==> config.mk <==
export PLATFORM = asap7
export DESIGN_NAME = record_timer
export DESIGN_NICKNAME = d
export VERILOG_FILES = /design/src/rtl/lab3_pkg.sv /design/src/rtl/record_timer_tick_prescaler.sv /design/src/rtl/record_timer.sv
export SDC_FILE = /design/constraint.sdc
export NUM_CORES = 1
export LEC_CHECK = 0
export ABC_AREA = 1
export CAP_MARGIN = 0
export CORE_MARGIN = 1
export CORE_UTILIZATION = 60
export CORNER = TC
export DETAILED_ROUTE_END_ITERATION = 16
export DONT_BUFFER_PORTS = 1
export PLACE_DENSITY_LB_ADDON = 0.25
export SKIP_CTS_REPAIR_TIMING = 1
export SLEW_MARGIN = 20
export SYNTH_ARGS = -nofsm -noshare
export SYNTH_HDL_FRONTEND = slang
export SYNTH_SLANG_ARGS = --single-unit
==> constraint.sdc <==
# times in ps, capacitances in fF
create_clock -name i_clk -period 820 [get_ports i_clk]
set_clock_uncertainty 15 [all_clocks]
set_input_delay 82 -clock i_clk [delete_from_list [all_inputs] [get_ports i_clk]]
set_output_delay 82 -clock i_clk [all_outputs]
set_load 0.5 [all_outputs]
==> src/rtl/lab3_pkg.sv <==
// lab3_pkg: shared types and constants for the lab3 recorder timer.
//   timer_state_t : timer FSM state, encoded as it appears on o_state
//   SEC_W         : width of the seconds and recorded-length values
//   MODE_REC/PLAY : encoding of the latched run mode
package lab3_pkg;

  typedef enum logic [1:0] {
    IDLE   = 2'd0,
    RUN    = 2'd1,
    PAUSED = 2'd2,
    DONE   = 2'd3
  } timer_state_t;

  localparam int unsigned SEC_W = 5;

  localparam logic MODE_REC  = 1'b0;
  localparam logic MODE_PLAY = 1'b1;

endpackage

==> src/rtl/record_timer_tick_prescaler.sv <==
// tick_prescaler: divides i_clk down to one wrap strobe every CLK_HZ enabled
// cycles.
//   i_clk  : system clock
//   i_rst  : asynchronous active-high reset
//   i_en   : count enable; the count is held while low
//   i_clr  : synchronous clear of the count
//   o_tick : high during the enabled cycle in which the count wraps to 0
//            (combinational; the parent registers it)
module tick_prescaler #(
  parameter int unsigned CLK_HZ = 12_000_000
) (
  input  logic i_clk,
  input  logic i_rst,
  input  logic i_en,
  input  logic i_clr,
  output logic o_tick
);

  // Guard against a zero-width counter for degenerate CLK_HZ values.
  localparam int unsigned CNT_W = (CLK_HZ > 1) ? $clog2(CLK_HZ) : 1;
  localparam logic [CNT_W-1:0] CNT_LAST = CNT_W'(CLK_HZ - 1);
  localparam logic [CNT_W-1:0] CNT_ONE  = CNT_W'(1);

  logic [CNT_W-1:0] count_r;

  // The wrap edge is the one on which the parent increments its seconds.
  assign o_tick = i_en && (count_r == CNT_LAST);

  // Count 0..CLK_HZ-1 while enabled, hold otherwise.
  always_ff @(posedge i_clk or posedge i_rst) begin
    if (i_rst) begin
      count_r <= '0;
    end else if (i_clr) begin
      count_r <= '0;
    end else if (i_en) begin
      if (count_r == CNT_LAST) begin
        count_r <= '0;
      end else begin
        count_r <= count_r + CNT_ONE;
      end
    end else begin
      count_r <= count_r;
    end
  end

endmodule

==> src/rtl/record_timer.sv <==
// record_timer: elapsed-seconds timer for the lab3 audio recorder.
// Counts whole seconds while recording or playing, remembers the length of
// the last recording and ends playback automatically at that length.
//   i_clk, i_rst      : clock, asynchronous active-high reset
//   i_start           : pulse; start from IDLE or resume from PAUSED
//   i_pause           : pulse; toggle RUN/PAUSED
//   i_stop            : pulse; end the current run
//   i_mode            : 0 = record, 1 = play; sampled on start from IDLE
//   o_sec             : elapsed seconds (0..MAX_SEC) for the HEX decoder
//   o_rec_len         : length of the last completed recording
//   o_state           : IDLE=0, RUN=1, PAUSED=2, DONE=3
//   o_tick            : one-cycle pulse per second boundary
//   o_done            : one-cycle pulse on entry to DONE
module record_timer
  import lab3_pkg::*;
#(
  parameter int unsigned CLK_HZ  = 12_000_000,
  parameter int unsigned MAX_SEC = 31
) (
  input  logic             i_clk,
  input  logic             i_rst,
  input  logic             i_start,
  input  logic             i_pause,
  input  logic             i_stop,
  input  logic             i_mode,
  output logic [SEC_W-1:0] o_sec,
  output logic [SEC_W-1:0] o_rec_len,
  output logic [1:0]       o_state,
  output logic             o_tick,
  output logic             o_done
);

  localparam logic [SEC_W-1:0] SEC_MAX = SEC_W'(MAX_SEC);
  localparam logic [SEC_W-1:0] SEC_ONE = SEC_W'(1);

  timer_state_t     state_r;
  logic [SEC_W-1:0] sec_r;
  logic [SEC_W-1:0] rec_len_r;
  logic             mode_r;
  logic             tick_r;
  logic             done_r;

  logic             pre_en_s;
  logic             pre_clr_s;
  logic             wrap_s;
  logic [SEC_W-1:0] sec_inc_s;

  // The prescaler must not advance on the edge that pauses or stops, so the
  // partial second is kept intact across a pause.
  assign pre_en_s  = (state_r == RUN) && !i_stop && !i_pause;
  assign pre_clr_s = (state_r == IDLE) && i_start;
  assign sec_inc_s = sec_r + SEC_ONE;

  tick_prescaler #(
    .CLK_HZ (CLK_HZ)
  ) u_prescaler (
    .i_clk  (i_clk),
    .i_rst  (i_rst),
    .i_en   (pre_en_s),
    .i_clr  (pre_clr_s),
    .o_tick (wrap_s)
  );

  // Timer FSM, seconds counter and recorded-length register.
  always_ff @(posedge i_clk or posedge i_rst) begin
    if (i_rst) begin
      state_r   <= IDLE;
      sec_r     <= '0;
      rec_len_r <= '0;
      mode_r    <= MODE_REC;
      tick_r    <= 1'b0;
      done_r    <= 1'b0;
    end else begin
      tick_r <= wrap_s;
      done_r <= 1'b0;
      case (state_r)
        IDLE: begin
          if (i_start) begin
            sec_r  <= '0;
            mode_r <= i_mode;
            // Nothing recorded yet: playback ends before it begins.
            if ((i_mode == MODE_PLAY) && (rec_len_r == '0)) begin
              state_r <= DONE;
              done_r  <= 1'b1;
            end else begin
              state_r <= RUN;
            end
          end else begin
            state_r <= IDLE;
          end
        end
        RUN: begin
          if (i_stop) begin
            state_r <= DONE;
            done_r  <= 1'b1;
            if (mode_r == MODE_REC) begin
              rec_len_r <= sec_r;
            end else begin
              rec_len_r <= rec_len_r;
            end
          end else if (i_pause) begin
            state_r <= PAUSED;
          end else if (wrap_s) begin
            if (sec_r == SEC_MAX) begin
              // Saturate: finish instead of wrapping the display to 00.
              state_r <= DONE;
              done_r  <= 1'b1;
              if (mode_r == MODE_REC) begin
                rec_len_r <= sec_r;
              end else begin
                rec_len_r <= rec_len_r;
              end
            end else begin
              sec_r <= sec_inc_s;
              if ((mode_r == MODE_PLAY) && (sec_inc_s == rec_len_r)) begin
                state_r <= DONE;
                done_r  <= 1'b1;
              end else begin
                state_r <= RUN;
              end
            end
          end else begin
            state_r <= RUN;
          end
        end
        PAUSED: begin
          if (i_stop) begin
            state_r <= DONE;
            done_r  <= 1'b1;
            if (mode_r == MODE_REC) begin
              rec_len_r <= sec_r;
            end else begin
              rec_len_r <= rec_len_r;
            end
          end else if (i_start || i_pause) begin
            state_r <= RUN;
          end else begin
            state_r <= PAUSED;
          end
        end
        DONE: begin
          state_r <= IDLE;
        end
        default: begin
          state_r <= IDLE;
        end
      endcase
    end
  end

  assign o_sec     = sec_r;
  assign o_rec_len = rec_len_r;
  assign o_state   = state_r;
  assign o_tick    = tick_r;
  assign o_done    = done_r;

endmodule

==> asap7_excerpts/config.mk <==
# Some lines of asap7/config.mk
# A value set with ?= is a default, which the design's own settings replace.
export DONT_USE_CELLS          = *x1p*_ASAP7* *xp*_ASAP7*
export DONT_USE_CELLS          += SDF* ICG*
export PLACE_DENSITY ?= 0.60
export MIN_ROUTING_LAYER       ?= M2
export MIN_CLK_ROUTING_LAYER   ?= M4
export MAX_ROUTING_LAYER       ?= M7
==> asap7_excerpts/tech.lef <==
# Some lines of asap7/lef/asap7_tech_1x_201209.lef
LAYER M1
  TYPE ROUTING ;
  DIRECTION VERTICAL ;
  PITCH 0.036 ;
  WIDTH 0.018 ;
END M1
LAYER M2
  TYPE ROUTING ;
  DIRECTION HORIZONTAL ;
  WIDTH 0.018 ;
  PITCH 0.045 0.036 ;
END M2
LAYER M3
  TYPE ROUTING ;
  DIRECTION VERTICAL ;
  PITCH 0.036 ;
  WIDTH 0.018 ;
END M3
LAYER M4
  TYPE ROUTING ;
  DIRECTION HORIZONTAL ;
  PITCH 0.048 ;
  WIDTH 0.024 ;
END M4
LAYER M5
  TYPE ROUTING ;
  DIRECTION VERTICAL ;
  PITCH 0.048 ;
  WIDTH 0.024 ;
END M5
LAYER M6
  TYPE ROUTING ;
  DIRECTION HORIZONTAL ;
  PITCH 0.064 ;
  WIDTH 0.032 ;
END M6
LAYER M7
  TYPE ROUTING ;
  DIRECTION VERTICAL ;
  PITCH 0.064 ;
  WIDTH 0.032 ;
  TYPE ROUTING ;
  DIRECTION VERTICAL ;
END M7
# Some lines of asap7/lef/asap7sc7p5t_28_R_1x_220121a.lef
SITE asap7sc7p5t
  CLASS CORE ;
  SIZE 0.054 BY 0.270 ;
END asap7sc7p5t
==> asap7_excerpts/setRC.tcl <==
# Some lines of asap7/setRC.tcl
# kohm/um and fF/um, for estimates until the routed wires are extracted.
set_layer_rc -layer M2 -resistance 4.62311E-02 -capacitance 1.84542E-01
set_layer_rc -layer M3 -resistance 3.63251E-02 -capacitance 1.53955E-01
set_layer_rc -layer M4 -resistance 2.03083E-02 -capacitance 1.89434E-01
set_layer_rc -layer M5 -resistance 1.93005E-02 -capacitance 1.71593E-01
set_layer_rc -layer M6 -resistance 1.18619E-02 -capacitance 1.76146E-01
set_layer_rc -layer M7 -resistance 1.25311E-02 -capacitance 1.47030E-01
set_wire_rc -signal -resistance 3.23151E-02 -capacitance 1.73323E-01
set_wire_rc -clock -resistance 5.13971E-02 -capacitance 1.44549E-01
==> asap7_excerpts/cells.lib <==
/* Parts of the Liberty data used for synthesis and timing (excerpt, values as in the source).
   Cells: for some kinds of gate, the type with the most instances after synthesis (run 1). It also
   covers part of the worst setup path after synthesis (run 1). Some of that path's arcs have their
   delay table, in full. The other tables are samples, cut to their first index points. All files
   have the units and conditions of the first. Everything else is left out. */
/* asap7/lib/NLDM/asap7sc7p5t_INVBUF_RVT_TT_nldm_220122.lib.gz */
library (asap7sc7p5t_INVBUF_RVT_TT_nldm_211120) {
  delay_model : table_lookup;
  capacitive_load_unit (1,ff);
  leakage_power_unit : "1pW";
  time_unit : "1ps";
  voltage_unit : "1V";
  nom_temperature : 25;
  nom_voltage : 0.7;
  operating_conditions (PVT_0P7V_25C) {
    process : 1;
    temperature : 25;
    voltage : 0.7;
  }
  lu_table_template (delay_template_7x7_x1) {
    variable_1 : input_net_transition;
    variable_2 : total_output_net_capacitance;
  }
  cell (INVx1_ASAP7_75t_R) {
    area : 0.04374;
    leakage_power () {
      value : 51.1588;
    }
    pin (Y) {
      direction : output;
      function : "!A";
    }
    pin (A) {
      direction : input;
      capacitance : 0.619928;
    }
  }
  cell (INVx4_ASAP7_75t_R) {
    area : 0.08748;
    pin (Y) {
      direction : output;
      function : "!A";
      timing () {
        related_pin : "A";
        timing_sense : negative_unate;
        timing_type : combinational;
        cell_rise (delay_template_7x7_x1) {
          index_1 ("5, 10, 20, 40, 80, 160, 320");
          index_2 ("2.88, 5.76, 11.52, 23.04, 46.08, 92.16, 184.32");
          values ( \
            "6.55403, 9.49216, 15.3197, 26.7619, 49.6712, 95.5237, 187.193", \
            "8.37148, 11.3026, 17.0486, 28.6026, 51.5135, 97.305, 188.964", \
            "11.1416, 14.9496, 20.9625, 32.5006, 55.386, 101.008, 192.745", \
            "14.9641, 20.2065, 28.0286, 40.0879, 62.8896, 108.81, 200.505", \
            "20.1329, 27.3178, 38.2356, 54.0581, 77.8081, 123.72, 214.89", \
            "27.1464, 37.1948, 52.3909, 74.2495, 105.985, 154.366, 245.071", \
            "36.9191, 50.6586, 71.3231, 102.13, 146.419, 210.227, 306.471" \
          );
        }
      }
    }
    pin (A) {
      direction : input;
      capacitance : 2.33645;
    }
  }
}
/* asap7/lib/NLDM/asap7sc7p5t_OA_RVT_TT_nldm_211120.lib.gz */
library (asap7sc7p5t_OA_RVT_TT_nldm_211120) {
  cell (OAI21x1_ASAP7_75t_R) {
    area : 0.11664;
    leakage_power () {
      value : 140.085;
    }
    pin (Y) {
      direction : output;
      function : "(!A1 * !A2) + (!B)";
    }
    pin (A1) {
      direction : input;
      capacitance : 1.1124;
    }
    pin (A2) {
      direction : input;
      capacitance : 0.952497;
    }
    pin (B) {
      direction : input;
      capacitance : 1.25069;
    }
  }
}
/* asap7/lib/NLDM/asap7sc7p5t_SEQ_RVT_TT_nldm_220123.lib */
library (asap7sc7p5t_SEQ_RVT_TT_nldm_220123) {
  power_lut_template (passive_power_template_7x1) {
    variable_1 : input_transition_time;
  }
  cell (DFFASRHQNx1_ASAP7_75t_R) {
    area : 0.37908;
    leakage_power () {
      value : 288.555;
    }
    pin (QN) {
      direction : output;
      function : "IQN";
    }
    pin (CLK) {
      direction : input;
      capacitance : 0.462899;
      internal_power () {
        when : "(!D * !RESETN * !SETN * !QN)";
        rise_power (passive_power_template_7x1) {
          index_1 ("5, 10, 20");
          values ( \
            "0.267014, 0.264108, 0.259228" \
          );
        }
      }
    }
    pin (D) {
      direction : input;
      capacitance : 0.561679;
    }
    pin (RESETN) {
      direction : input;
      capacitance : 0.73979;
    }
    pin (SETN) {
      direction : input;
      capacitance : 1.07945;
    }
    ff (IQN,IQNN) {
      clear : "!SETN";
      clocked_on : "CLK";
      next_state : "!D";
      preset : "!RESETN";
    }
  }
}
/* asap7/lib/NLDM/asap7sc7p5t_SIMPLE_RVT_TT_nldm_211120.lib.gz */
library (asap7sc7p5t_SIMPLE_RVT_TT_nldm_211120) {
  lu_table_template (delay_template_7x7_x1) {
    variable_1 : input_net_transition;
    variable_2 : total_output_net_capacitance;
  }
  power_lut_template (power_template_7x7_x1) {
    variable_1 : input_transition_time;
    variable_2 : total_output_net_capacitance;
  }
  cell (NAND2x1_ASAP7_75t_R) {
    area : 0.08748;
    leakage_power () {
      value : 91.2355;
    }
    pin (Y) {
      direction : output;
      function : "(!A) + (!B)";
    }
    pin (A) {
      direction : input;
      capacitance : 0.990183;
    }
    pin (B) {
      direction : input;
      capacitance : 0.990331;
    }
  }
  cell (NAND2x2_ASAP7_75t_R) {
    area : 0.1458;
    pin (Y) {
      direction : output;
      function : "(!A) + (!B)";
      timing () {
        related_pin : "B";
        timing_sense : negative_unate;
        timing_type : combinational;
        cell_rise (delay_template_7x7_x1) {
          index_1 ("5, 10, 20, 40, 80, 160, 320");
          index_2 ("1.44, 2.88, 5.76, 11.52, 23.04, 46.08, 92.16");
          values ( \
            "8.55846, 11.6375, 17.5814, 29.141, 52.0179, 97.6616, 188.907", \
            "10.295, 13.3457, 19.2224, 30.8196, 53.7091, 99.3381, 190.594", \
            "13.4508, 16.9193, 22.8014, 34.3481, 57.3793, 103.087, 194.19", \
            "17.9853, 22.6464, 30.0821, 42.0118, 64.8345, 110.384, 201.503", \
            "24.4276, 30.8978, 40.9095, 56.0028, 79.8764, 125.16, 216.191", \
            "33.6499, 42.5444, 56.2274, 77.4247, 108.551, 155.981, 247.081", \
            "47.8284, 59.1631, 78.1231, 107.036, 149.713, 212.42, 307.624" \
          );
        }
      }
    }
    pin (A) {
      direction : input;
      capacitance : 1.92205;
    }
    pin (B) {
      direction : input;
      capacitance : 2.03952;
    }
  }
  cell (NOR2x1_ASAP7_75t_R) {
    area : 0.08748;
    leakage_power () {
      value : 82.0628;
    }
    pin (Y) {
      direction : output;
      function : "(!A * !B)";
      internal_power () {
        related_pin : "B";
        rise_power (power_template_7x7_x1) {
          index_1 ("5, 10");
          index_2 ("0.72, 1.44");
          values ( \
            "0.228081, 0.232551", \
            "0.22085, 0.227728" \
          );
        }
      }
    }
    pin (A) {
      direction : input;
      capacitance : 1.00136;
    }
    pin (B) {
      direction : input;
      capacitance : 1.01718;
    }
  }
  cell (OR3x1_ASAP7_75t_R) {
    area : 0.08748;
    pin (Y) {
      direction : output;
      function : "(A) + (B) + (C)";
      timing () {
        related_pin : "A";
        timing_sense : positive_unate;
        timing_type : combinational;
        cell_fall (delay_template_7x7_x1) {
          index_1 ("5, 10, 20, 40, 80, 160, 320");
          index_2 ("0.72, 1.44, 2.88, 5.76, 11.52, 23.04, 46.08");
          values ( \
            "25.7458, 29.3404, 35.2803, 45.5561, 64.7056, 102.143, 176.808", \
            "26.7856, 30.3813, 36.3023, 46.604, 65.7187, 103.179, 177.828", \
            "29.6559, 33.2429, 39.1567, 49.4658, 68.614, 106.062, 180.722", \
            "35.1281, 38.7962, 44.7739, 55.0552, 74.2353, 111.694, 186.353", \
            "43.2963, 47.0516, 53.1983, 63.8639, 83.2008, 120.714, 195.362", \
            "55.0486, 59.0514, 65.3853, 75.8466, 95.5756, 133.269, 208.129", \
            "72.1277, 76.5694, 83.3569, 94.335, 113.851, 151.605, 226.904" \
          );
        }
      }
    }
    pin (A) {
      direction : input;
      capacitance : 0.591509;
    }
    pin (B) {
      direction : input;
      capacitance : 0.553062;
    }
    pin (C) {
      direction : input;
      capacitance : 0.553348;
    }
  }
}
Cells and area after synthesis (run 1), for the excerpt's cell types
Instances and area
  NOR2x1: count 44, area of all instances 3.849 um2
  INVx1: count 44, area of all instances 1.925 um2
  DFFASRHQNx1: count 39, area of all instances 14.784 um2
  NAND2x1: count 32, area of all instances 2.799 um2
  OAI21x1: count 20, area of all instances 2.333 um2
  OR3x1: count 7, area of all instances 0.612 um2
  NAND2x2: count 4, area of all instances 0.583 um2
  INVx4: count 1, area of all instances 0.087 um2
  types not in the excerpt (25): count 103, area of all instances 11.606 um2
  total: count 294, area of all instances 38.579 um2

Cell delays on the worst setup path before layout (run 1)
OpenSTA, ideal clock, no wires.
Start of the path
  kind: reg2reg
  launch clock arrival: 0.0 ps
Arcs
  DFFASRHQNx1: pins CLK->QN, transitions rise->fall, slew at the input 0.0 ps, load 3.42 fF, cell delay 68.0 ps, arrival at the output 68.0 ps
  INVx4: pins A->Y, transitions fall->rise, slew at the input 41.6 ps, load 3.56 fF, cell delay 16.4 ps, arrival at the output 84.4 ps
  NAND2x2: pins B->Y, transitions rise->fall, slew at the input 18.5 ps, load 2.78 fF, cell delay 12.7 ps, arrival at the output 97.1 ps
  OR3x2: pins A->Y, transitions fall->fall, slew at the input 17.6 ps, load 4.42 fF, cell delay 43.4 ps, arrival at the output 140.5 ps
  NAND2x2: pins B->Y, transitions fall->rise, slew at the input 24.8 ps, load 9.58 fF, cell delay 32.3 ps, arrival at the output 172.7 ps
  INVx5: pins A->Y, transitions rise->fall, slew at the input 50.7 ps, load 9.40 fF, cell delay 21.4 ps, arrival at the output 194.2 ps
  OR3x1: pins A->Y, transitions fall->fall, slew at the input 24.2 ps, load 1.58 fF, cell delay 35.0 ps, arrival at the output 229.1 ps
  NAND2x1: pins B->Y, transitions fall->rise, slew at the input 18.2 ps, load 0.59 fF, cell delay 12.1 ps, arrival at the output 241.3 ps
  AND3x2: pins A->Y, transitions rise->rise, slew at the input 19.7 ps, load 0.56 fF, cell delay 28.4 ps, arrival at the output 269.7 ps
End of the path
  arrival time: 269.7 ps
  data required time: 785.0 ps
  slack: 515.3 ps

==> impl_results.md, run 1 <==
- Outcome: complete, no violations
- Syn Inst Count: 294
- DRT antenna net count: 0
- Chip height: ~10 um
- Synthesized area per cell: approximately 0.13 um^2
- Worst Setup End Kind: flip-flop
- Synthesized flop and latch total: 39
- Worst-skew pair later-pin latency: approximately 53 ps
- # port buffers: 0
- DR DRC count: 0
- Final Routed Wirelength: ~660 um
- Vias in the first global route: between 2,000 and 2,500
- Cell taking the most area after synthesis: DFFASRHQNx1
- DR pass1 iterations: 4
- Longest Clk Path Bufs: 2
- Ys flop type: DFFASRHQNx1
- Maximum fanout along the worst path: 13
- Area occupied by multi-input gates: approximately 21 um^2
- # rows: 29
- Setup ws final: 381 ps
- FMAX: around 2.3 GHz
- Share of post-route cells with drive strength above 1: between 10 and 15%
- Max cap viols: 0
- Slowest cell on the critical path: DFFASRHQNx1
- CTS tree: done
- Largest net degree at the start of global routing: 40
- Routability cong.: approximately 0.6
- First-pass GRT wire length: about 1100 um
- Global Route Usage Sum: around 8.5%
- Most frequent cells in the layout: NOR2x1 (44), INVx1 (44), DFFASRHQNx1 (39), TIEHIx1 (39), NAND2x1 (32)
- Share of async-settable or async-resettable flops after synthesis: 100%
- Full die area: ~100 um^2
- Worst Hold Class: primary input to flip-flop
- Post-synthesis sequential area ratio: a little under two fifths
- Min Tclk post-route: about 440 ps
- Number of CTS-inserted buffers: 5
- H-tree levels: 2
- Max_slew headroom: between 60% and 70%
- Cell Chain, Critical Path: AND3x1 -> INVx1 -> NAND2x2 -> INVx5 -> OR3x1 -> NAND2x1 -> AND3x2
- Synth Warn #: 1
- Startpoint types: flip-flop
- Layout area overhead: 9.67%
- Initial drt markers: 40
- I/O Pins: 20
- Grt ovf: 0
- Setup_tns: 0 ps
- Filler cells: ~370
- Sink Count: 39
- Post-synth top area share: 38.3%
- Antenna cells: 0
- Final Hold Viols: 0
- Starting Density: 61.7%
- Chip Width: 10.0 um
- P_leak: roughly 28 nW
- Power Density: around 3600 mW/mm^2
- Core area: between 60 and 70 um^2
- Top cells by area, synth: DFFASRHQNx1 (38%), NOR2x1 (10%), NAND2x1 (7.3%), OAI21x1 (6.0%), INVx1 (5.0%)
- Crit-path leading delay family: simple AND/OR/NAND/NOR gates
- Pre-CTS setup slack: ~390 ps
- Max-slew violation count: 0
- Final HPWL DP: ~520 um
- RSZ-0062 raised after global routing: false
- Mapped Area: between 30 and 40 um^2
- Avg Vias per Cell: roughly 6.6
- Buf/Inv on CP: 2
- Routed WL per cell: around 1.7 um
- Setup CP Type: flip-flop to flip-flop
- Via count: 2,584
- Worst-margin pin slew: around 120 ps
- CP arrival: ~460 ps
- Post-synth cell types: 33
- CP Data Required Time: 840 ps
- Slowest stage delay, CP: about 82 ps
- CTS root buf: BUFx2
- Peak supply drop: between 0.7 and 0.8 mV
- Clk slew on worst S/H paths: roughly 34 ps
- Final #Nets: 340
- Final Cycle Share: 53.5%
- Setup violators final: 0
- Reg area: 14.8 um^2
final timing paths:
path,slack [ps],depth (start not counted),start,endpoint
max,381,7,o_state[1],u_prescaler.count_r[4]
min,12,1,i_mode,mode_r
max reg2reg,381,7,o_state[1],u_prescaler.count_r[4]
min reg2reg,45,1,o_sec[3],o_rec_len[3]
max in group asynchronous,725,2,i_rst,u_prescaler.count_r[10]
min in group asynchronous,30,2,i_rst,u_prescaler.count_r[3]
cells by family after synthesis:
group | Yosys count | synth area share [%]
xor gates and xnor gates | 8 | 3.33
buffers and inverters | 52 | 6.65
and+or+nand+nor | 143 | 35.9
DFF | 39 | 38.3
other | 1 | 0.113
AOI/OAI and AO/OA | 51 | 15.7
cell type report:
cell class	instances	share of cell area, %
multi-input combinational	202	50.1
timing repair buffer	1	0.207
clock buffer	7	1.76
inverter	46	5.00
tie	39	4.03
tap	58	4.00
sequential	39	34.9
layer usage:
metal	vias up	wire, um	GRT usage [%]	part of all wire, %
M5	0	21	2.09	3.2
M7	-	0	0	0
M4	27	61	2.16	9.3
M3	147	340	17.5	52
M1	983	-	-	-
M2	1427	235	19.6	36
M6	0	0	0	0
synth_stat cells (all sizes together), types with 5 or more instances:
master and n:
AND2 13, AND3 19, AND4 6, AO21 9
AOI21 8, BUF 6, DFFASRHQN 39, INV 46
NAND2 36, NAND3 7, NOR2 46, NOR3 5
OAI21 20, OR3 8, XOR2 8
where the power goes:
part	switching, W	internal [W]	leakage [nW]
sequential	0.0000104	0.0000493	5.70
clock	0.0000175	0.0000154	0.887
combinational	0.0000399	0.0000212	21.4
total	0.0000677	0.0000858	28.0
sequential cells by signal, summed over array words and instances, names as in the netlist:
name and cells:
u_prescaler.count_r 24, o_tick 1, o_done 1, o_rec_len 5, o_state 2, mode_r 1, o_sec 5
per-stage QoR:
step	util, %	total power, W	hold WS, ps	cells	instance area [um^2]
2_1_floorplan	-	0.000116	44.0	332	40.2
3_5_place_dp	66.4	0.000122	48.0	385	41.6
4_1_cts	67.6	0.000154	10.0	392	42.3
6_report	67.6	0.000154	12.1	392	42.3
5_1_grt	67.6	0.000160	6.43	392	42.3
3_3_place_gp	66.4	0.000121	46.5	385	41.6
Note: power is estimated with default switching activity, not from simulation.
==> run 2, diff against run 1 <==
Settings changed: CORE_UTILIZATION 60 to 57.
Clock period 820 ps to 390 ps, I/O delays scaled along.
==> run 2 against run 1 <==
The flow now finishes with violations (negative hold slack). Hold slack worse by 16 ps. Global-route usage down 0.14 points. Critical path depth up 1. Non-clock buffer count up 9. Register-to-register slack worse by 330 ps. Largest power group unchanged. First-iteration DRC count up 15%. Worst setup slack worse by 330 ps. Critical path type unchanged. Largest cell class unchanged. Final cell count up 2.8%. Utilization down 2.4 points. Die area up 4.2%. Count of clock-buffer cells in the layout unchanged.
==> impl_results.md, run 2 (synthesized netlist as in run 1, its figures left out) <==
- Outcome: complete, but fails checks
- Failing checks: negative hold slack
- # port buffers: 0
- Reg power frac: 37.7%
- Net Switching: approximately 0.00015 W
- Max-slew violation count: 0
- Min Tclk post-route: between 300 and 400 ps
- Max_slew headroom: about 55%
- DRT antenna net count: 0
- Worst Hold Class: primary input to asynchronous set/reset pin
- Power Density: a little under 8000 mW/mm^2
- Largest net degree at the start of global routing: 24
- Worst Setup End Kind: flip-flop
- CP Data Required Time: 409 ps
- Crit-path leading delay family: simple AND/OR/NAND/NOR gates
- Pre-CTS setup slack: between 50 and 60 ps
- Slowest cell on the critical path: DFFASRHQNx1
- Switch share: 44.0%
- First-pass GRT wire length: 1080 um
- Routability cong.: 0.599
- Number of CTS-inserted buffers: 5
- Layout area overhead: 11.6%
- Max cap viols: 0
- Setup ws final: around 50 ps
- FMAX: around 2.9 GHz
- CP arrival: between 300 and 400 ps
- Vias in the first global route: 2,336
- Longest Clk Path Bufs: 2
- Worst-margin pin slew: approximately 150 ps
- Clk slew on worst S/H paths: 37 ps
- Internal Pwr Total: around 0.00019 W
- Full die area: 105 um^2
- Setup_tns: 0 ps
- Final HPWL DP: 530 um
- H-tree levels: 2
- Avg Vias per Cell: ~6.5
- Antenna cells: 0
- Share of post-route cells with drive strength above 1: between 10% and 20%
- Worst-skew pair later-pin latency: approximately 54 ps
- Grt ovf: 0
- Startpoint types: flip-flop
- Routed WL per cell: ~1.7 um
- Comb power frac: 41.2%
- Chip Width: between 10 and 15 um
- CTS root buf: BUFx2
- Filler cells: ~360
- Chip height: 10.2 um
- DR pass1 iterations: 2
- Most frequent cells in the layout: NOR2x1 (44), INVx1 (44), DFFASRHQNx1 (39), TIEHIx1 (39), NAND2x1 (32)
- Layout Utilization: between 60 and 70%
- I/O Pins: 20
- Reg area: roughly 15 um^2
- Global Route Usage Sum: 8.37%
- # rows: 30
- Area occupied by multi-input gates: approximately 21 um^2
- Sink Count: 39
- Core area: ~66 um^2
- Final Cycle Share: 87.2%
- Buf/Inv on CP: 2
- CTS tree: done
- Peak supply drop: between 1.5 and 2 mV
- P_leak: between 20 and 30 nW
- Starting Density: between 50% and 60%
- DR DRC count: 0
- RSZ-0062 raised after global routing: false
- Final Routed Wirelength: between 600 and 700 um
- Maximum fanout along the worst path: 9
- Final #Nets: ~350
- Final Hold Viols: 9
- Initial drt markers: 46
- Setup violators final: 0
- Cell Chain, Critical Path: INVx4 -> NAND2x2 -> INVx1 -> AND3x1 -> NAND2x1 -> OAI21x1 -> NAND2x2 -> OAI21x1
- Slowest stage delay, CP: approximately 80 ps
- Largest Register: u_prescaler.count_r
- Max reg flops: 24
- Hold WS: -3.63 ps
- Clk network pwr share: a little over a fifth
- Via count: ~2,600
- Setup CP Type: flip-flop to flip-flop
run 2: cell type report:
cell class	instances	area share, %
tie cells	39	3.96
repair buffers	10	1.79
clock buffers	7	1.73
flip-flops and latches	39	34.3
multi-input cells	202	49.2
inverters	46	4.91
well taps	60	4.06
run 2: path summary, 6_finish.rpt:
path	start	end	slack (ps)	depth (start not counted)
worst max-delay path	o_state[0]	o_rec_len[0]	50	8
worst min-delay path	i_rst	u_prescaler.count_r[15]	-4	2
worst max register to register	o_state[0]	o_rec_len[0]	50	8
worst min register to register	o_rec_len[4]	o_rec_len[4]	46	1
max in group asynchronous	i_rst	u_prescaler.count_r[11]	262	3
min in group i_clk	i_start	o_state[1]	4	5
run 2: per-stage QoR:
stage / power (W) / area (um^2) / hold WS [ps] / cells
2_1_floorplan: 0.000243 / 40.2 / 31.9 / 332
3_3_place_gp: 0.000258 / 41.8 / 32.1 / 389
3_5_place_dp: 0.000260 / 41.8 / 32.2 / 389
4_1_cts: 0.000328 / 42.5 / -32.7 / 396
5_1_grt: 0.000345 / 43.1 / 0.770 / 403
6_report: 0.000333 / 43.1 / -3.63 / 403
run 2: worst reg2reg max path, stage delays in order (launching register included):
cell and delay [ps]:
DFFASRHQNx1 80, INVx4 18, NAND2x2 14, INVx1 22
AND3x1 68, NAND2x1 35, OAI21x1 30, NAND2x2 23
OAI21x1 16
run 2: layer usage:
metal	vias up	GRT usage (%)	wire (um)
M1	1001	-	-
M2	1453	19.4	247
M3	132	17.1	338
M4	22	2.12	60
M5	0	2.17	20
M6	0	0	0
M7	-	0	0
run 2: power by group through the flow:
stage	combinational, W	clock, W	sequential (W)
finish	0.000137	0.0000700	0.000126
global route	0.000145	0.0000731	0.000127
CTS	0.000132	0.0000709	0.000126
detailed placement	0.000132	0	0.000129
global placement	0.000130	0	0.000128
floorplan	0.000118	0	0.000125
==> run 3, diff against run 2 <==
Settings changed: ABC_AREA 1 to unset.
==> run 3 against run 2 <==
The flow now finishes without violations. Global-route usage is 0.44 points lower. Final cell count is 15% lower. Utilization is 1.2 points higher. First-iteration DRC count is 17% lower. Total power is 6.3% higher. Via count is 13% lower. Critical path type unchanged. Critical endpoint is now o_sec[3]. Largest power group is now sequential cells.
==> impl_results.md, run 3 <==
- # port buffers: 0
- Full die area: between 90 and 100 um^2
- Number of CTS-inserted buffers: 5
- Max reg flops: 24
- Worst Hold Class: primary input to flip-flop
- Global Route Usage Sum: between 7 and 8%
- Clk slew on worst S/H paths: between 30 and 40 ps
- Cell taking the most area after synthesis: DFFASRHQNx1
- Final Hold Viols: 0
- Clk network pwr share: a little under a fifth
- Share of post-route cells with drive strength above 1: ~29%
- Worst-margin pin slew: between 100 and 150 ps
- Ys flop type: DFFASRHQNx1
- Chip Width: approximately 10 um
- Synth top cells by count: DFFASRHQNx1 (39), INVx1 (20), OR3x1 (20)
- Startpoint types: flip-flop
- Antenna cells: 0
- Simple-Gate Fraction of Synth Area: about a third
- Max_slew headroom: about three fifths
- FMAX: roughly 2.8 GHz
- Top cells by area, synth: DFFASRHQNx1 (43%), OR3x1 (5.1%), AND3x1 (4.9%), XOR2x2 (4.7%), AND2x2 (4.1%)
- Critical path endpoint: o_sec[3]
- DRT antenna net count: 0
- DR pass1 iterations: 4
- Max cap viols: 0
- Reg power frac: roughly two fifths
- Final HPWL DP: 444 um
- Comb power frac: 40.3%
- Share of async-settable or async-resettable flops after synthesis: 100%
- Adder-cell share of the synthesized area: 0%
- Syn Inst Count: between 200 and 250
- Routed WL per cell: approximately 1.7 um
- Final Routed Wirelength: around 600 um
- Maximum fanout along the worst path: 9
- CTS tree: done
- Synth Warn #: 1
- Reg area: around 15 um^2
- Max-slew violation count: 0
- Sink Count: 39
- Area occupied by multi-input gates: between 15 and 20 um^2
- Grt ovf: 0
- Synthesized flop and latch total: 39
- Chip height: between 9 and 10 um
- Most frequent cells in the layout: DFFASRHQNx1 (39), TIEHIx1 (39), INVx1 (20), OR3x1 (20), AND3x1 (19)
- Routability cong.: 0.563
- Min Tclk post-route: around 360 ps
- Net Switching: about 0.00014 W
- Xor and xnor area share after synthesis: 8.52%
- First-pass GRT wire length: roughly 980 um
- CP arrival: 388 ps
- Power Density: around 9100 mW/mm^2
- Largest Register: u_prescaler.count_r
- Core area: ~60 um^2
- H-tree levels: 2
- Most common cell in the synthesized netlist: DFFASRHQNx1
- Synthesized area per cell: 0.147 um^2
- Post-synthesis compound-gate area fraction: between 10% and 20%
- Filler cells: 320
- Main combinational cell family by area after synthesis: simple AND/OR/NAND/NOR gates
- Layout Utilization: roughly two thirds
- Worst-skew pair later-pin latency: around 54 ps
- Worst Setup End Kind: flip-flop
- R2R Path End: o_sec[3]
- Mapped Area: between 30 and 40 um^2
- Longest Clk Path Bufs: 2
- Avg Vias per Cell: roughly 6.6
- RSZ-0062 raised after global routing: false
- Post-synthesis sequential area ratio: between 40% and 50%
- Switch share: ~40%
- I/O Pins: 20
- CTS root buf: BUFx2
- Via count: 2,273
- Setup_tns: 0 ps
- Critical Path Start: u_prescaler.count_r[3]
- P_leak: ~26 nW
- Initial drt markers: 38
- Setup violators final: 0
- Post-synth top area share: a little over two fifths
- CP Data Required Time: between 400 and 500 ps
- Vias in the first global route: 2,092
- Register-to-Register Setup Slack: approximately 27 ps
- R2R Path Start: u_prescaler.count_r[3]
- Post-synth cell types: 38
- Layout area overhead: 13.3%
- Reg2reg path depth: 6
- DR DRC count: 0
- Starting Density: between 50% and 60%
- Internal Pwr Total: between 0.0002 and 0.00025 W
- Final #Nets: approximately 300
- Setup CP Type: flip-flop to flip-flop
- Largest net degree at the start of global routing: 40
- Peak supply drop: about 1.9 mV
- Outcome: complete, no violations
- Final Cycle Share: around 93%
- # rows: 28
-- run 3: changes by cell type in the layout (fill, tap and decap cells not counted), moves of 4 or more --
cell / delta
INVx1: -24
AND4x1: -4
XNOR2x2: +6
OR2x2: +5
NOR2x1: -35
NAND2x2: -4
BUFx3: +4
OAI21x1: -14
NOR3x1: -5
NAND2x1: -21
OR3x1: +13
OA21x2: +4
OR4x1: +13
-- run 3: critical path: stages (launching register included) --
cell,delay [ps]
DFFASRHQNx1,77
OR5x2,73
OR2x2,45
NOR2x2,24
AO33x2,50
AND5x2,44
OR3x2,18
-- run 3: layer usage --
metal  share of wire, %  routed length (um)  global-route usage, %  vias up
M7                    0                   0                      0        -
M6                    0                   0                      0        0
M5                  2.2                  13                   2.11        0
M4                  8.2                  49                   2.83       19
M3                   54                 324                   17.0      114
M2                   35                 209                   16.4     1265
M1                    -                   -                      -      875
-- run 3: final cells by class --
| cell class | instances | area share, % |
|---|---|---|
| Clock buffer | 7 | 1.66 |
| Clock inverter | 1 | 0.226 |
| Inverter | 21 | 2.41 |
| Multi-Input combinational cell | 165 | 45.9 |
| Sequential cell | 39 | 38.1 |
| Tap cell | 56 | 4.21 |
| Tie cell | 39 | 4.40 |
| Timing Repair Buffer | 15 | 3.09 |
-- run 3: power groups by stage --
stage          clock network [W]  logic, W  registers [W]
2_1_floorplan                  0  0.000126       0.000143
3_3_place_gp                   0  0.000137       0.000147
3_5_place_dp                   0  0.000138       0.000148
4_1_cts                0.0000678  0.000138       0.000144
5_1_grt                0.0000710  0.000150       0.000147
6_report               0.0000668  0.000143       0.000144
-- run 3: cell families (layout without fill, tap and decap cells) --
logic type,after synthesis,count (layout)
flops,39,39
simple gates,112,112
other cells,1,39
compound gates,35,35
buf+inv,27,44
xor+xnor,18,18
-- run 3: how the worst min path moves through the flow --
| stage | end | depth (start not counted) | start |
|---|---|---|---|
| 2_1_floorplan | mode_r | 1 | i_mode |
| 3_5_place_dp | mode_r | 1 | i_mode |
| 5_1_grt | o_state[0] | 4 | i_stop |
| 4_1_cts | mode_r | 1 | i_mode |
| 6_report | o_rec_len[0] | 3 | i_stop |
| 3_3_place_gp | mode_r | 1 | i_mode |
-- run 3: through the flow --
step	hold WS, ps	power, W	area (um^2)	setup WS (ps)	instances
finish	4.05	0.000354	38.8	26.9	343
global route	0.556	0.000368	38.8	20.4	343
CTS	-32.8	0.000350	38.2	29.6	335
detailed placement	35.2	0.000285	37.4	36.6	327
global placement	34.9	0.000284	37.4	43.4	327
floorplan	34.7	0.000269	35.9	41.1	270
